==> src/rtl/stopwatch_bcd_if.sv <==
// Button/tick inputs and BCD display outputs of the stopwatch core.
// master = control/display side, slave = stopwatch_bcd.
interface stopwatch_bcd_if;
    logic       tick_in;
    logic       btn_ss;
    logic       btn_clr;
    logic       btn_lap;
    logic       running;
    logic       lap_active;
    logic       ovf;
    logic [7:0] disp_cs;
    logic [7:0] disp_sec;
    logic [7:0] disp_min;

    modport master (
        output tick_in, btn_ss, btn_clr, btn_lap,
        input  running, lap_active, ovf, disp_cs, disp_sec, disp_min
    );

    modport slave (
        input  tick_in, btn_ss, btn_clr, btn_lap,
        output running, lap_active, ovf, disp_cs, disp_sec, disp_min
    );
endinterface

==> src/rtl/stopwatch_bcd.sv <==
// BCD stopwatch (mm:ss.cc) counting rising edges of a divided clock sampled on clkin.
// Define STOPWATCH_LAP_EN to build the LAP state with a frozen lap display.
module stopwatch_bcd #(
    parameter int TICK_DIV = 1,
    parameter int MAX_MIN  = 99
) (
    input logic            clkin,
    input logic            rst,
    stopwatch_bcd_if.slave sw
);
    localparam logic [15:0] PRE_LAST = 16'(TICK_DIV - 1);
    localparam logic [7:0]  MIN_LAST = 8'((MAX_MIN / 10) * 16 + (MAX_MIN % 10));

    typedef enum logic [1:0] {IDLE, RUN, STOP, LAP} state_t;

`ifdef STOPWATCH_LAP_EN
    localparam int NIN = 4;
`else
    localparam int NIN = 3;
`endif

    logic [NIN-1:0] in_vec;
    logic [NIN-1:0] in_q_reg;
    logic [NIN-1:0] edge_vec;

`ifdef STOPWATCH_LAP_EN
    assign in_vec = {sw.btn_lap, sw.btn_clr, sw.btn_ss, sw.tick_in};
`else
    assign in_vec = {sw.btn_clr, sw.btn_ss, sw.tick_in};
`endif

    // Sampled in and out of reset alike, so an input held high across reset gives no edge.
    always_ff @(posedge clkin) begin
        in_q_reg <= in_vec;
    end

    genvar gi;
    generate
        for (gi = 0; gi < NIN; gi++) begin : g_edge
            assign edge_vec[gi] = in_vec[gi] & ~in_q_reg[gi];
        end
    endgenerate

    logic tick_edge, ss_edge, clr_edge;
    assign tick_edge = edge_vec[0];
    assign ss_edge   = edge_vec[1];
    assign clr_edge  = edge_vec[2];

    state_t      state_reg;
    logic [7:0]  cs_reg, sec_reg, min_reg;
    logic [15:0] pre_reg;
    logic        ovf_reg, running_reg;
    logic        counting, pre_bump, advance;

    assign counting = (state_reg == RUN) || (state_reg == LAP);
    assign pre_bump = tick_edge && counting;
    assign advance  = pre_bump && (pre_reg == PRE_LAST);

    logic [7:0] cs_next, sec_next, min_next;
    logic       wrap_next;

    // One-centisecond BCD increment of the whole chain.
    always_comb begin
        cs_next   = cs_reg;
        sec_next  = sec_reg;
        min_next  = min_reg;
        wrap_next = 1'b0;
        if (cs_reg[3:0] != 4'd9) begin
            cs_next[3:0] = cs_reg[3:0] + 4'd1;
        end else if (cs_reg[7:4] != 4'd9) begin
            cs_next = {cs_reg[7:4] + 4'd1, 4'd0};
        end else begin
            cs_next = 8'h00;
            if (sec_reg[3:0] != 4'd9) begin
                sec_next[3:0] = sec_reg[3:0] + 4'd1;
            end else if (sec_reg[7:4] != 4'd5) begin
                sec_next = {sec_reg[7:4] + 4'd1, 4'd0};
            end else begin
                sec_next = 8'h00;
                if (min_reg == MIN_LAST) begin
                    min_next  = 8'h00;
                    wrap_next = 1'b1;
                end else if (min_reg[3:0] != 4'd9) begin
                    min_next[3:0] = min_reg[3:0] + 4'd1;
                end else begin
                    min_next = {min_reg[7:4] + 4'd1, 4'd0};
                end
            end
        end
    end

`ifdef STOPWATCH_LAP_EN
    logic       lap_edge;
    logic       lap_active_reg;
    logic [7:0] lap_cs_reg, lap_sec_reg, lap_min_reg;
    assign lap_edge = edge_vec[3];
`endif

    always_ff @(posedge clkin) begin
        if (rst) begin
            state_reg   <= IDLE;
            cs_reg      <= 8'h00;
            sec_reg     <= 8'h00;
            min_reg     <= 8'h00;
            pre_reg     <= 16'd0;
            ovf_reg     <= 1'b0;
            running_reg <= 1'b0;
`ifdef STOPWATCH_LAP_EN
            lap_active_reg <= 1'b0;
            lap_cs_reg     <= 8'h00;
            lap_sec_reg    <= 8'h00;
            lap_min_reg    <= 8'h00;
`endif
        end else begin
            // Ticks act on the current state, independent of any transition this cycle.
            if (pre_bump) begin
                if (advance) begin
                    pre_reg <= 16'd0;
                    cs_reg  <= cs_next;
                    sec_reg <= sec_next;
                    min_reg <= min_next;
                    if (wrap_next) ovf_reg <= 1'b1;
                end else begin
                    pre_reg <= pre_reg + 16'd1;
                end
            end
            case (state_reg)
                IDLE: begin
                    if (ss_edge) begin
                        state_reg   <= RUN;
                        running_reg <= 1'b1;
                    end
                end
                RUN: begin
                    if (ss_edge) begin
                        state_reg   <= STOP;
                        running_reg <= 1'b0;
                    end
`ifdef STOPWATCH_LAP_EN
                    else if (lap_edge) begin
                        state_reg      <= LAP;
                        lap_active_reg <= 1'b1;
                        lap_cs_reg     <= cs_reg;
                        lap_sec_reg    <= sec_reg;
                        lap_min_reg    <= min_reg;
                    end
`endif
                end
                STOP: begin
                    if (clr_edge) begin
                        state_reg <= IDLE;
                        cs_reg    <= 8'h00;
                        sec_reg   <= 8'h00;
                        min_reg   <= 8'h00;
                        pre_reg   <= 16'd0;
                        ovf_reg   <= 1'b0;
                    end else if (ss_edge) begin
                        state_reg   <= RUN;
                        running_reg <= 1'b1;
                    end
                end
`ifdef STOPWATCH_LAP_EN
                LAP: begin
                    if (ss_edge) begin
                        state_reg      <= STOP;
                        running_reg    <= 1'b0;
                        lap_active_reg <= 1'b0;
                    end else if (lap_edge) begin
                        state_reg      <= RUN;
                        lap_active_reg <= 1'b0;
                    end
                end
`endif
                default: begin
                    state_reg   <= IDLE;
                    running_reg <= 1'b0;
                end
            endcase
        end
    end

    assign sw.running = running_reg;
    assign sw.ovf     = ovf_reg;

`ifdef STOPWATCH_LAP_EN
    assign sw.lap_active = lap_active_reg;
    assign sw.disp_cs    = lap_active_reg ? lap_cs_reg  : cs_reg;
    assign sw.disp_sec   = lap_active_reg ? lap_sec_reg : sec_reg;
    assign sw.disp_min   = lap_active_reg ? lap_min_reg : min_reg;
`else
    assign sw.lap_active = 1'b0;
    assign sw.disp_cs    = cs_reg;
    assign sw.disp_sec   = sec_reg;
    assign sw.disp_min   = min_reg;
`endif
endmodule

==> src/flat_wrapper.sv <==
// flat-port wrapper written by rule: the top's interface ports become plain ports
module stopwatch_bcd_flat 
#(
    parameter int TICK_DIV = 1,
    parameter int MAX_MIN  = 99
)
  (clkin, rst, sw_tick_in, sw_btn_ss, sw_btn_clr, sw_btn_lap, sw_running, sw_lap_active, sw_ovf, sw_disp_cs, sw_disp_sec, sw_disp_min);
  stopwatch_bcd_if sw_i ();
  input logic clkin;
  input logic rst;
  input wire logic [$bits(sw_i.tick_in)-1:0] sw_tick_in;
  input wire logic [$bits(sw_i.btn_ss)-1:0] sw_btn_ss;
  input wire logic [$bits(sw_i.btn_clr)-1:0] sw_btn_clr;
  input wire logic [$bits(sw_i.btn_lap)-1:0] sw_btn_lap;
  output wire logic [$bits(sw_i.running)-1:0] sw_running;
  output wire logic [$bits(sw_i.lap_active)-1:0] sw_lap_active;
  output wire logic [$bits(sw_i.ovf)-1:0] sw_ovf;
  output wire logic [$bits(sw_i.disp_cs)-1:0] sw_disp_cs;
  output wire logic [$bits(sw_i.disp_sec)-1:0] sw_disp_sec;
  output wire logic [$bits(sw_i.disp_min)-1:0] sw_disp_min;
  assign sw_i.tick_in = sw_tick_in;
  assign sw_i.btn_ss = sw_btn_ss;
  assign sw_i.btn_clr = sw_btn_clr;
  assign sw_i.btn_lap = sw_btn_lap;
  assign sw_running = sw_i.running;
  assign sw_lap_active = sw_i.lap_active;
  assign sw_ovf = sw_i.ovf;
  assign sw_disp_cs = sw_i.disp_cs;
  assign sw_disp_sec = sw_i.disp_sec;
  assign sw_disp_min = sw_i.disp_min;
  stopwatch_bcd #(.TICK_DIV(TICK_DIV), .MAX_MIN(MAX_MIN)) u_core (.clkin(clkin), .rst(rst), .sw(sw_i));
endmodule
==> config.mk <==
export PLATFORM = asap7
export DESIGN_NAME = stopwatch_bcd_flat
export DESIGN_NICKNAME = d
export VERILOG_FILES = /design/src/rtl/stopwatch_bcd_if.sv /design/src/rtl/stopwatch_bcd.sv /design/src/flat_wrapper.sv
export SDC_FILE = /design/constraint.sdc
export NUM_CORES = 1
export LEC_CHECK = 0
export BUFFER_PORTS_ARGS = -buffer_cell BUFx2_ASAP7_75t_R
export CELL_PAD_IN_SITES_DETAIL_PLACEMENT = 1
export CELL_PAD_IN_SITES_GLOBAL_PLACEMENT = 2
export CORE_MARGIN = 1
export CORE_UTILIZATION = 38
export CORNER = BC
export DETAILED_ROUTE_END_ITERATION = 8
export GPL_ROUTABILITY_DRIVEN = 0
export PLACE_DENSITY = 0.84
export SLEW_MARGIN = 20
export SYNTH_ARGS = -nofsm -noshare
export SYNTH_HDL_FRONTEND = slang
export SYNTH_SLANG_ARGS = --single-unit
==> constraint.sdc <==
# times in ps, capacitances in fF
create_clock -name clkin -period 690 [get_ports clkin]
set_clock_uncertainty 20 [all_clocks]
set_input_delay 138 -clock clkin [delete_from_list [all_inputs] [get_ports clkin]]
set_output_delay 138 -clock clkin [all_outputs]
set_load 1 [all_outputs]
==> insert_results.sql, run 1 <==
INSERT INTO impl_metrics (metric_group, metric, value, unit) VALUES
('run_status', 'status', 'finished, final reports clean', ''),
('power_and_ir_drop', 'power_switching', '0.0408', 'mW'),
('placed_design', 'post_place_cell_area', '39.2', 'µm²'),
('worst_hold_path', 'hold_class', 'reg -> reg', ''),
('placed_design', 'place_ws', '359', 'ps'),
('grt', 'track_usage', '6.62', '%'),
('cts', 'cts.htree.levels', '2', ''),
('run', 'max_cap_violations', '0', ''),
('yosys', 'synth_largest_area_cell', 'DFFHQNx1', ''),
('cts', 'cts_max_path_buffers', '2', ''),
('floorplan', 'row_count', '35', ''),
('yosys', 'avgSynthCellArea', '0.126', 'µm²'),
('cts', 'clk_latency', '42', 'ps'),
('power_and_ir_drop', 'leakagePower', '25.3', 'nW'),
('final_layout', 'post_route_cells_drive_above_1_share', '29.5', '%'),
('worst_setup_path', 'worstPathCellList', 'INVx1, BUFx2', ''),
('cts', 'worst_setup_hold_path_clk_slew', '32', 'ps'),
('placed_design', 'place.detailed.hpwl', '514', 'µm'),
('final_layout', 'largest_register_ffs', '16', ''),
('final_layout', 'fillCellCount', '597', ''),
('sta', 'setup_violations', '0', ''),
('cts', 'post_cts_setup_bufs', '0', ''),
('yosys', 'ys_top_cells_by_area', 'DFFHQNx1, AND3x1, AND2x2', ''),
('detailed_routing', 'routed_wl', '707', 'µm'),
('yosys', 'post_synth_num_cell_types', '32', ''),
('cts', 'cts_root_buf', 'BUFx2', ''),
('final_layout', 'multi_input_gate_area', '19.8', 'µm²'),
('power_and_ir_drop', 'net_switching_share_of_the_total_power', '23.8', '%'),
('power_and_ir_drop', 'power-per-cell-area', '4300', 'mW/mm²'),
('sta', 'tns', '0', 'ps'),
('power_and_ir_drop', 'intPower', '0.131', 'mW'),
('detailed_routing', 'drtIter0Drc', '82', ''),
('final_layout', 'design_area', '39.9', 'µm²'),
('worst_setup_path', 'critPathMaxStageDelay', '60', 'ps'),
('yosys', 'yosys_most_used_dff', 'DFFHQNx1', ''),
('sta', 'grt_setup_unrepaired', 'no', ''),
('detailed_routing', 'm4WireLength', '41', 'µm'),
('grt', 'globalRouteOverflowTotal', '0', ''),
('worst_setup_path', 'cp_data_arrival_time', '143', 'ps'),
('final_layout', 'sequential_cell_area', '13.7', 'µm²'),
('sta', 'final.setup.worst_slack', '389', 'ps'),
('floorplan', 'core_region_area', '91.9', 'µm²'),
('grt', 'grt_start_max_net_pins', '34', ''),
('power_and_ir_drop', 'power_frac_clock', '33.1', '%'),
('sta', 'hold_viol', '0', ''),
('floorplan', 'dieWidth', '11.8', 'µm'),
('yosys', 'synth-async-reset-ratio', '0', '%'),
('sta', 'slew_viol_final', '0', ''),
('yosys', 'cell_count_after_synthesis', '287', ''),
('detailed_routing', 'detailed_routing_iteration_count_for_the_pre_antenna_repair_pass', '3', ''),
('worst_setup_path', 'cp-end-kind', 'primary output', ''),
('yosys', 'syn_area', '36.2', 'µm²'),
('grt', 'first_pass_grt_wire_length', '1210', 'µm'),
('worst_setup_path', 'worst_setup_path_start_kind', 'flop', ''),
('detailed_routing', 'wl_m3', '337', 'µm'),
('worst_setup_path', 'number_of_cell_instances_on_the_worst_register_to_register_path', '5', ''),
('final_layout', 'n_antenna_cell', '0', ''),
('power_and_ir_drop', 'finalPower', '0.172', 'mW'),
('sta', 'relSlewSlack', '72.9', '%'),
('worst_hold_path', 'min_delay_path_depth', '1', ''),
('worst_setup_path', 'setup.worst_path.class', 'reg -> out', ''),
('floorplan', 'initial_utilization', '39.4', '%'),
('floorplan', 'io_pins', '33', ''),
('cts', 'cts_buffers', '5', ''),
('detailed_routing', 'vias_per_cell', '7.04', ''),
('yosys', 'synthMostInstantiatedCell', 'DFFHQNx1', ''),
('detailed_routing', 'wire_per_inst', '1.85', 'µm'),
('detailed_routing', 'antenna_violating_nets_post_route', '0', ''),
('cts', 'post_cts_resized', '0', ''),
('floorplan', 'die_area', '138', 'µm²'),
('yosys', 'synth_top_area_share', '37.9', '%');
-- worst paths after layout --
| kind | start | end | slack (ps) |
|---|---|---|---|
| setup / recovery | u_core.sw.disp_cs[1] | sw_disp_cs[1] | 389 |
| hold / removal | u_core.sw.ovf | u_core.sw.ovf | 18 |
| setup reg to reg | u_core.pre_reg[0] | u_core.pre_reg[8] | 443 |
| hold reg to reg | u_core.sw.ovf | u_core.sw.ovf | 18 |
-- logic make-up after synthesis --
family	after synthesis	share of synthesized area [%]
AOI/OAI and AO/OA	43	13.3
xor gates and xnor gates	8	3.55
buffers and inverters	44	7.21
DFF	47	37.9
other	1	0.121
and+or+nand+nor	144	37.9
-- area by class of cell --
class	instances	share of cell area, %
timing repair buffer	30	5.48
tap	70	5.11
inverter	31	3.50
tie	1	0.110
clock buffer	8	1.86
sequential	47	34.3
multi-input combinational	195	49.6
-- worst max-delay path, delay by kind of cell, from the launching register on --
kind	cells	cell delay [ps]
buffers and inverters	2	42
DFF	1	60
-- metrics by stage --
stage | hold WS [ps] | cells
floorplan | 15.3 | 287
detailed placement | 17.1 | 374
finish | 18.0 | 382
CTS | 18.6 | 382
global placement | 17.0 | 374
global route | 20.5 | 382
-- placed cells by master, fill, tap and decap left out, drive strengths merged, types with 2 or more instances in the layout --
cell type / count
AO32: 5
AO21: 15
OR4: 8
AND3: 36
NAND2: 21
NOR2: 4
OAI21: 6
OA211: 3
XNOR2: 4
BUF: 38
AND4: 13
OR5: 10
AOI21: 3
AND5: 12
AND2: 24
DFFHQN: 47
OR3: 15
XOR2: 4
INV: 31
OA31: 2
OA21: 7
-- power by group through the flow --
stage / logic [mW] / clock network, mW / registers (mW)
2_1_floorplan: 0.0101 / 0 / 0.108
3_3_place_gp: 0.0101 / 0 / 0.109
3_5_place_dp: 0.0102 / 0 / 0.109
4_1_cts: 0.0102 / 0.0575 / 0.105
5_1_grt: 0.0107 / 0.0603 / 0.105
6_report: 0.0102 / 0.0568 / 0.105
-- per-layer routing --
metal / track usage, % / share of wire [%] / vias to the layer above
M1: - / - / 1081
M2: 15.8 / 44 / 1488
M3: 12.8 / 48 / 102
M4: 2.13 / 5.8 / 18
M5: 1.45 / 1.8 / 0
M6: 0 / 0 / 0
M7: 0 / 0 / -
(Power assumes the default switching activity.)
==> run 2: changes to the inputs <==
- CORE_UTILIZATION: 38 -> 34
- PLACE_DENSITY: 0.84 -> 0.8
- clock period: 690 -> 250 ps (I/O delays scaled with it)
==> insert_results.sql, run 2 (synthesis results as in run 1) <==
INSERT INTO impl_metrics (metric_group, metric, value, unit) VALUES
('detailed_routing', 'detail_route.drc_violations', '0', ''),
('final_layout', 'n_antenna_cell', '0', ''),
('final_layout', 'flow.area_growth_from_synthesis', '15.9', '%'),
('worst_setup_path', 'number_of_cell_instances_on_the_worst_register_to_register_path', '5', ''),
('cts', 'post_cts_setup_bufs', '0', ''),
('sta', 'worst_margin_pin_slew', '66.7', 'ps'),
('cts', 'cts_root_buf', 'BUFx2', ''),
('cts', 'clk_latency', '43', 'ps'),
('power_and_ir_drop', 'leakagePower', '27.7', 'nW'),
('cts', 'cts_buffers', '5', ''),
('sta', 'fmaxAchievable', '4270', 'MHz'),
('floorplan', 'io_pins', '33', ''),
('detailed_routing', 'detailed_routing_iteration_count_for_the_pre_antenna_repair_pass', '3', ''),
('grt', 'm4_usage', '1.88', '%'),
('sta', 'slew_viol_final', '0', ''),
('floorplan', 'dieWidth', '12.3', 'µm'),
('detailed_routing', 'wl_m2', '311', 'µm'),
('cts', 'cts_max_path_buffers', '2', ''),
('final_layout', 'fin_util', '40.9', '%'),
('worst_hold_path', 'min_to', 'u_core.in_q_reg[2]', ''),
('placed_design', 'place.detailed.hpwl', '558', 'µm'),
('detailed_routing', 'vias_per_cell', '6.70', ''),
('power_and_ir_drop', 'share_comb_of_total_power', '7.2', '%'),
('detailed_routing', 'antenna_violating_nets_post_route', '0', ''),
('grt', 'grt_util_m3', '13.0', '%'),
('grt', 'top_usage_layer', 'M2', ''),
('power_and_ir_drop', 'pwr-share-seq', '59.0', '%'),
('worst_setup_path', 'worstReg2RegStart', 'u_core.pre_reg[8]', ''),
('grt', 'globalRouteOverflowTotal', '0', ''),
('grt', 'first_pass_grt_wire_length', '1230', 'µm'),
('worst_setup_path', 'cp-end-kind', 'flop', ''),
('placed_design', 'placement.io_buffers', '30', ''),
('sta', 'setup_violations', '0', ''),
('detailed_routing', 'route.vias.total', '2735', ''),
('final_layout', 'post_route_cells_drive_above_1_share', '34.1', '%'),
('grt', 'globalRoutem2Util', '13.5', '%'),
('power_and_ir_drop', 'power_frac_clock', '33.7', '%'),
('power_and_ir_drop', 'power_switching', '0.119', 'mW'),
('sta', 'hold_viol', '0', ''),
('detailed_routing', 'wl_m3', '370', 'µm'),
('floorplan', 'row_count', '37', ''),
('final_layout', 'most_frequent_standard_cell_in_the_layout_excluding_fill_and_tap_cells', 'DFFHQNx1', ''),
('worst_hold_path', 'timing.hold.worst.start', 'sw_btn_clr', ''),
('worst_setup_path', 'critical_path.reg2reg.endpoint', 'u_core.pre_reg[15]', ''),
('final_layout', 'design_area', '41.9', 'µm²'),
('final_layout', 'largest_register_ffs', '16', ''),
('power_and_ir_drop', 'power-per-cell-area', '11600', 'mW/mm²'),
('grt', 'grt_start_max_net_pins', '16', ''),
('worst_setup_path', 'setup.worst_path.class', 'reg -> reg', ''),
('cts', 'clock_tree_from_tritoncts', 'done', ''),
('worst_hold_path', 'hold_class', 'in -> reg', ''),
('final_layout', 'design.final.nets', '339', ''),
('cts', 'numClockSinks', '47', ''),
('floorplan', 'initial_utilization', '35.3', '%'),
('sta', 'relSlewSlack', '79.2', '%'),
('worst_setup_path', 'cp_data_arrival_time', '249', 'ps'),
('worst_hold_path', 'min_delay_path_depth', '3', ''),
('sta', 'tns', '0', 'ps'),
('worst_setup_path', 'crit_fanout', '5', ''),
('power_and_ir_drop', 'power.ir.vdd_worst', '0.00301', 'V'),
('cts', 'post_cts_resized', '0', ''),
('cts', 'ctsHoldBuffers', '6', ''),
('detailed_routing', 'm4WireLength', '46', 'µm'),
('power_and_ir_drop', 'net_switching_share_of_the_total_power', '24.5', '%'),
('grt', 'track_usage', '6.13', '%'),
('sta', 'post-route-period-util', '93.7', '%'),
('power_and_ir_drop', 'intPower', '0.367', 'mW'),
('run_status', 'status', 'finished, final reports clean', ''),
('cts', 'cts.htree.levels', '2', ''),
('placed_design', 'post_place_cell_area', '40.7', 'µm²'),
('run', 'max_cap_violations', '0', ''),
('sta', 'grt_setup_unrepaired', 'no', ''),
('worst_setup_path', 'worst_setup_path_start_kind', 'flop', ''),
('sta', 'finalWorstPathRequiredPeriod', '234', 'ps'),
('floorplan', 'die_area', '152', 'µm²'),
('worst_setup_path', 'crit_required', '264', 'ps'),
('detailed_routing', 'routed_wl', '743', 'µm'),
('detailed_routing', 'drtIter0Drc', '43', ''),
('cts', 'worst_setup_hold_path_clk_slew', '34', 'ps'),
('floorplan', 'core_region_area', '102', 'µm²'),
('detailed_routing', 'wire_per_inst', '1.82', 'µm'),
('final_layout', 'layout_common_cells', 'DFFHQNx1, BUFx2, AND3x1', ''),
('worst_setup_path', 'reg2reg_setup_slack', '16', 'ps'),
('grt', 'via_count_of_the_first_global_routing_pass', '2687', ''),
('floorplan', 'die_height', '12.3', 'µm');
run 2: critical path, stage by stage (launching register included):
cell      delay, ps
DFFHQNx1         55
OR4x1            35
OR5x1            37
OR5x1            38
XOR2x2           27
AND2x2           14
run 2: how the worst max path moves through the flow:
stage / start / endpoint / slack [ps] / depth (start not counted)
after global placement: sw_tick_in / u_core.sw.disp_sec[0] / 11 / 6
after global routing: u_core.pre_reg[8] / u_core.pre_reg[15] / 10 / 5
after CTS: u_core.pre_reg[8] / u_core.pre_reg[15] / 16 / 5
after floorplan: u_core.pre_reg[0] / u_core.pre_reg[8] / 18 / 6
final: u_core.pre_reg[8] / u_core.pre_reg[15] / 16 / 5
after detailed placement: sw_tick_in / u_core.sw.disp_sec[0] / 11 / 6
run 2: area by class of cell:
type	count	area (µm²)
fill	647	60.6
multi-input combinational	195	19.8
sequential	47	13.7
timing repair buffer	52	4.02
tap	74	2.16
inverter	31	1.40
clock buffer	7	0.714
clock inverter	1	0.0729
tie	1	0.0437
run 2: routing by layer:
layer,part of all wire (%),vias up
M1,-,1125
M2,42,1493
M3,50,94
M4,6.2,23
M5,2.0,0
M6,0,0
M7,0,-
run 2: power by group through the flow:
stage	registers [mW]	logic (mW)	clock network, mW
floorplan	0.297	0.0279	0
global placement	0.298	0.0330	0
detailed placement	0.298	0.0333	0
CTS	0.287	0.0353	0.168
global route	0.287	0.0373	0.175
finish	0.287	0.0353	0.164
run 2: through the flow:
step	instances	worst slack, ps	total power, mW	hold WS, ps
3_5_place_dp	394	10.8	0.331	16.7
2_1_floorplan	287	18.1	0.325	15.3
6_report	408	15.8	0.486	10.5
3_3_place_gp	394	11.1	0.331	16.6
4_1_cts	408	15.7	0.490	9.05
5_1_grt	408	10.1	0.500	7.47
==> run 3: changes to the inputs <==
- PLACE_DENSITY: 0.8 -> default
- PLACE_DENSITY_LB_ADDON: default -> 0.1
==> insert_results.sql, run 3 (synthesis results as in run 1) <==
INSERT INTO impl_metrics (metric_group, metric, value, unit) VALUES
('power_and_ir_drop', 'power-per-cell-area', '11100', 'mW/mm²'),
('detailed_routing', 'route.vias.total', '2731', ''),
('power_and_ir_drop', 'leakagePower', '28.2', 'nW'),
('worst_setup_path', 'cp-end-kind', 'flop', ''),
('detailed_routing', 'detailed_routing_iteration_count_for_the_pre_antenna_repair_pass', '3', ''),
('detailed_routing', 'routed_wl', '770', 'µm'),
('worst_setup_path', 'crit_required', '267', 'ps'),
('worst_setup_path', 'cp_slowest_cell', 'DFFHQNx1', ''),
('grt', 'grt_start_max_net_pins', '19', ''),
('floorplan', 'io_pins', '33', ''),
('final_layout', 'design.final.nets', '343', ''),
('cts', 'clk_latency', '45', 'ps'),
('final_layout', 'fillCellCount', '680', ''),
('final_layout', 'largest_register_ffs', '16', ''),
('grt', 'via_count_of_the_first_global_routing_pass', '2762', ''),
('placed_design', 'place.detailed.hpwl', '572', 'µm'),
('final_layout', 'flow.area_growth_from_synthesis', '16.6', '%'),
('worst_setup_path', 'critPathMaxStageDelay', '50', 'ps'),
('sta', 'fmaxAchievable', '4250', 'MHz'),
('worst_setup_path', 'cp_data_arrival_time', '252', 'ps'),
('worst_setup_path', 'worst_path_dominant_cell_family', 'simple AND/OR/NAND/NOR gates', ''),
('placed_design', 'placement.io_buffers', '30', ''),
('cts', 'cts.htree.levels', '2', ''),
('final_layout', 'post_route_cells_drive_above_1_share', '34.9', '%'),
('worst_setup_path', 'crit_fanout', '7', ''),
('floorplan', 'core_region_area', '102', 'µm²'),
('floorplan', 'die_area', '152', 'µm²'),
('power_and_ir_drop', 'finalPower', '0.466', 'mW'),
('floorplan', 'die_height', '12.3', 'µm'),
('worst_hold_path', 'hold_class', 'in -> reg', ''),
('grt', 'first_pass_grt_wire_length', '1270', 'µm'),
('cts', 'numClockSinks', '47', ''),
('floorplan', 'initial_utilization', '35.3', '%'),
('sta', 'relSlewSlack', '78.0', '%'),
('sta', 'worst_margin_pin_slew', '70.3', 'ps'),
('floorplan', 'dieWidth', '12.3', 'µm'),
('sta', 'finalWorstPathRequiredPeriod', '235', 'ps'),
('detailed_routing', 'wire_per_inst', '1.87', 'µm'),
('cts', 'cts_root_buf', 'BUFx2', ''),
('cts', 'cts_buffers', '5', ''),
('run', 'max_cap_violations', '0', ''),
('final_layout', 'most_frequent_standard_cell_in_the_layout_excluding_fill_and_tap_cells', 'DFFHQNx1', ''),
('sta', 'final.setup.worst_slack', '14.5', 'ps'),
('sta', 'setup_violations', '0', ''),
('sta', 'slew_viol_final', '0', ''),
('placed_design', 'place_ws', '9.13', 'ps'),
('sta', 'hold_viol', '0', ''),
('detailed_routing', 'drtIter0Drc', '36', ''),
('sta', 'post-route-period-util', '94.2', '%'),
('worst_setup_path', 'critical_path_buf_inv_count', '0', ''),
('sta', 'grt_setup_unrepaired', 'no', ''),
('worst_setup_path', 'reg2reg_setup_slack', '15', 'ps'),
('cts', 'worst_setup_hold_path_clk_slew', '37', 'ps'),
('worst_setup_path', 'setup.worst_path.class', 'reg -> reg', ''),
('grt', 'globalRouteOverflowTotal', '0', ''),
('detailed_routing', 'vias_per_cell', '6.63', ''),
('cts', 'clock_tree_from_tritoncts', 'done', ''),
('worst_setup_path', 'worstPathCellList', 'OR3x1, OR5x1, OR4x1, XOR2x2, AND2x4', ''),
('floorplan', 'row_count', '37', ''),
('power_and_ir_drop', 'power.ir.vdd_worst', '0.00366', 'V'),
('worst_setup_path', 'worst_setup_path_start_kind', 'flop', ''),
('cts', 'post_cts_resized', '0', ''),
('run_status', 'status', 'finished, final reports clean', ''),
('sta', 'tns', '0', 'ps'),
('final_layout', 'n_antenna_cell', '0', ''),
('final_layout', 'layout_common_cells', 'DFFHQNx1, BUFx2, AND3x1', ''),
('detailed_routing', 'detail_route.drc_violations', '0', ''),
('cts', 'cts_max_path_buffers', '2', ''),
('detailed_routing', 'antenna_violating_nets_post_route', '0', ''),
('grt', 'track_usage', '6.41', '%');
==> run 3: what timing repair did <==
action,4_1_cts,5_1_grt
setup endpoints to repair,0,0
endpoints found under the hold margin,3,0
setup buffers,0,0
hold buffers,6,0
==> run 3: metrics by stage <==
step | util [%] | cells | instance area (µm²) | hold WS, ps
finish | 41.2 | 412 | 42.2 | 7.12
global route | 41.2 | 412 | 42.2 | 4.78
CTS | 41.2 | 412 | 42.2 | 5.44
detailed placement | 40.1 | 398 | 41.1 | 16.5
global placement | 40.1 | 398 | 41.1 | 16.4
floorplan | - | 287 | 36.2 | 15.3
==> run 3: report_power, final <==
group / internal [mW] / total (mW) / leakage [nW] / switching, mW
Combinational: 0.0161 / 0.0349 / 20.1 / 0.0188
Clock: 0.0400 / 0.144 / 0.424 / 0.104
Sequential: 0.285 / 0.288 / 7.70 / 0.00276
Total: 0.341 / 0.466 / 28.2 / 0.125
==> run 3: area by class of cell <==
type	count	area [µm²]	area share, %
Clock buffer	6	0.437	1.04
Clock inverter	2	0.204	0.484
Inverter	31	1.40	3.32
Multi-Input combinational cell	195	19.8	47.0
Sequential cell	47	13.7	32.5
Tap cell	74	2.16	5.11
Tie cell	1	0.0437	0.104
Timing Repair Buffer	56	4.43	10.5
==> run 3: path summary, 6_finish.rpt <==
check / end / cells after the start / startpoint
min reg2reg: u_core.sw.ovf / 1 / u_core.sw.ovf
min: u_core.in_q_reg[2] / 3 / sw_btn_clr
max: u_core.pre_reg[8] / 5 / u_core.pre_reg[2]
max reg2reg: u_core.pre_reg[8] / 5 / u_core.pre_reg[2]
==> run 3: worst register-to-register path: cells and delay by family (launching register included) <==
kind,cells,stage delay (ps)
xor gates and xnor gates,1,29
and+or+nand+nor,4,129
DFF,1,50
==> run 3: layer usage <==
layer	wire length, µm	up-vias	GRT usage [%]
M7	0	-	0
M6	0	0	0
M5	22	0	1.59
M4	31	26	1.85
M3	389	84	14.0
M2	327	1488	13.5
M1	-	1133	-
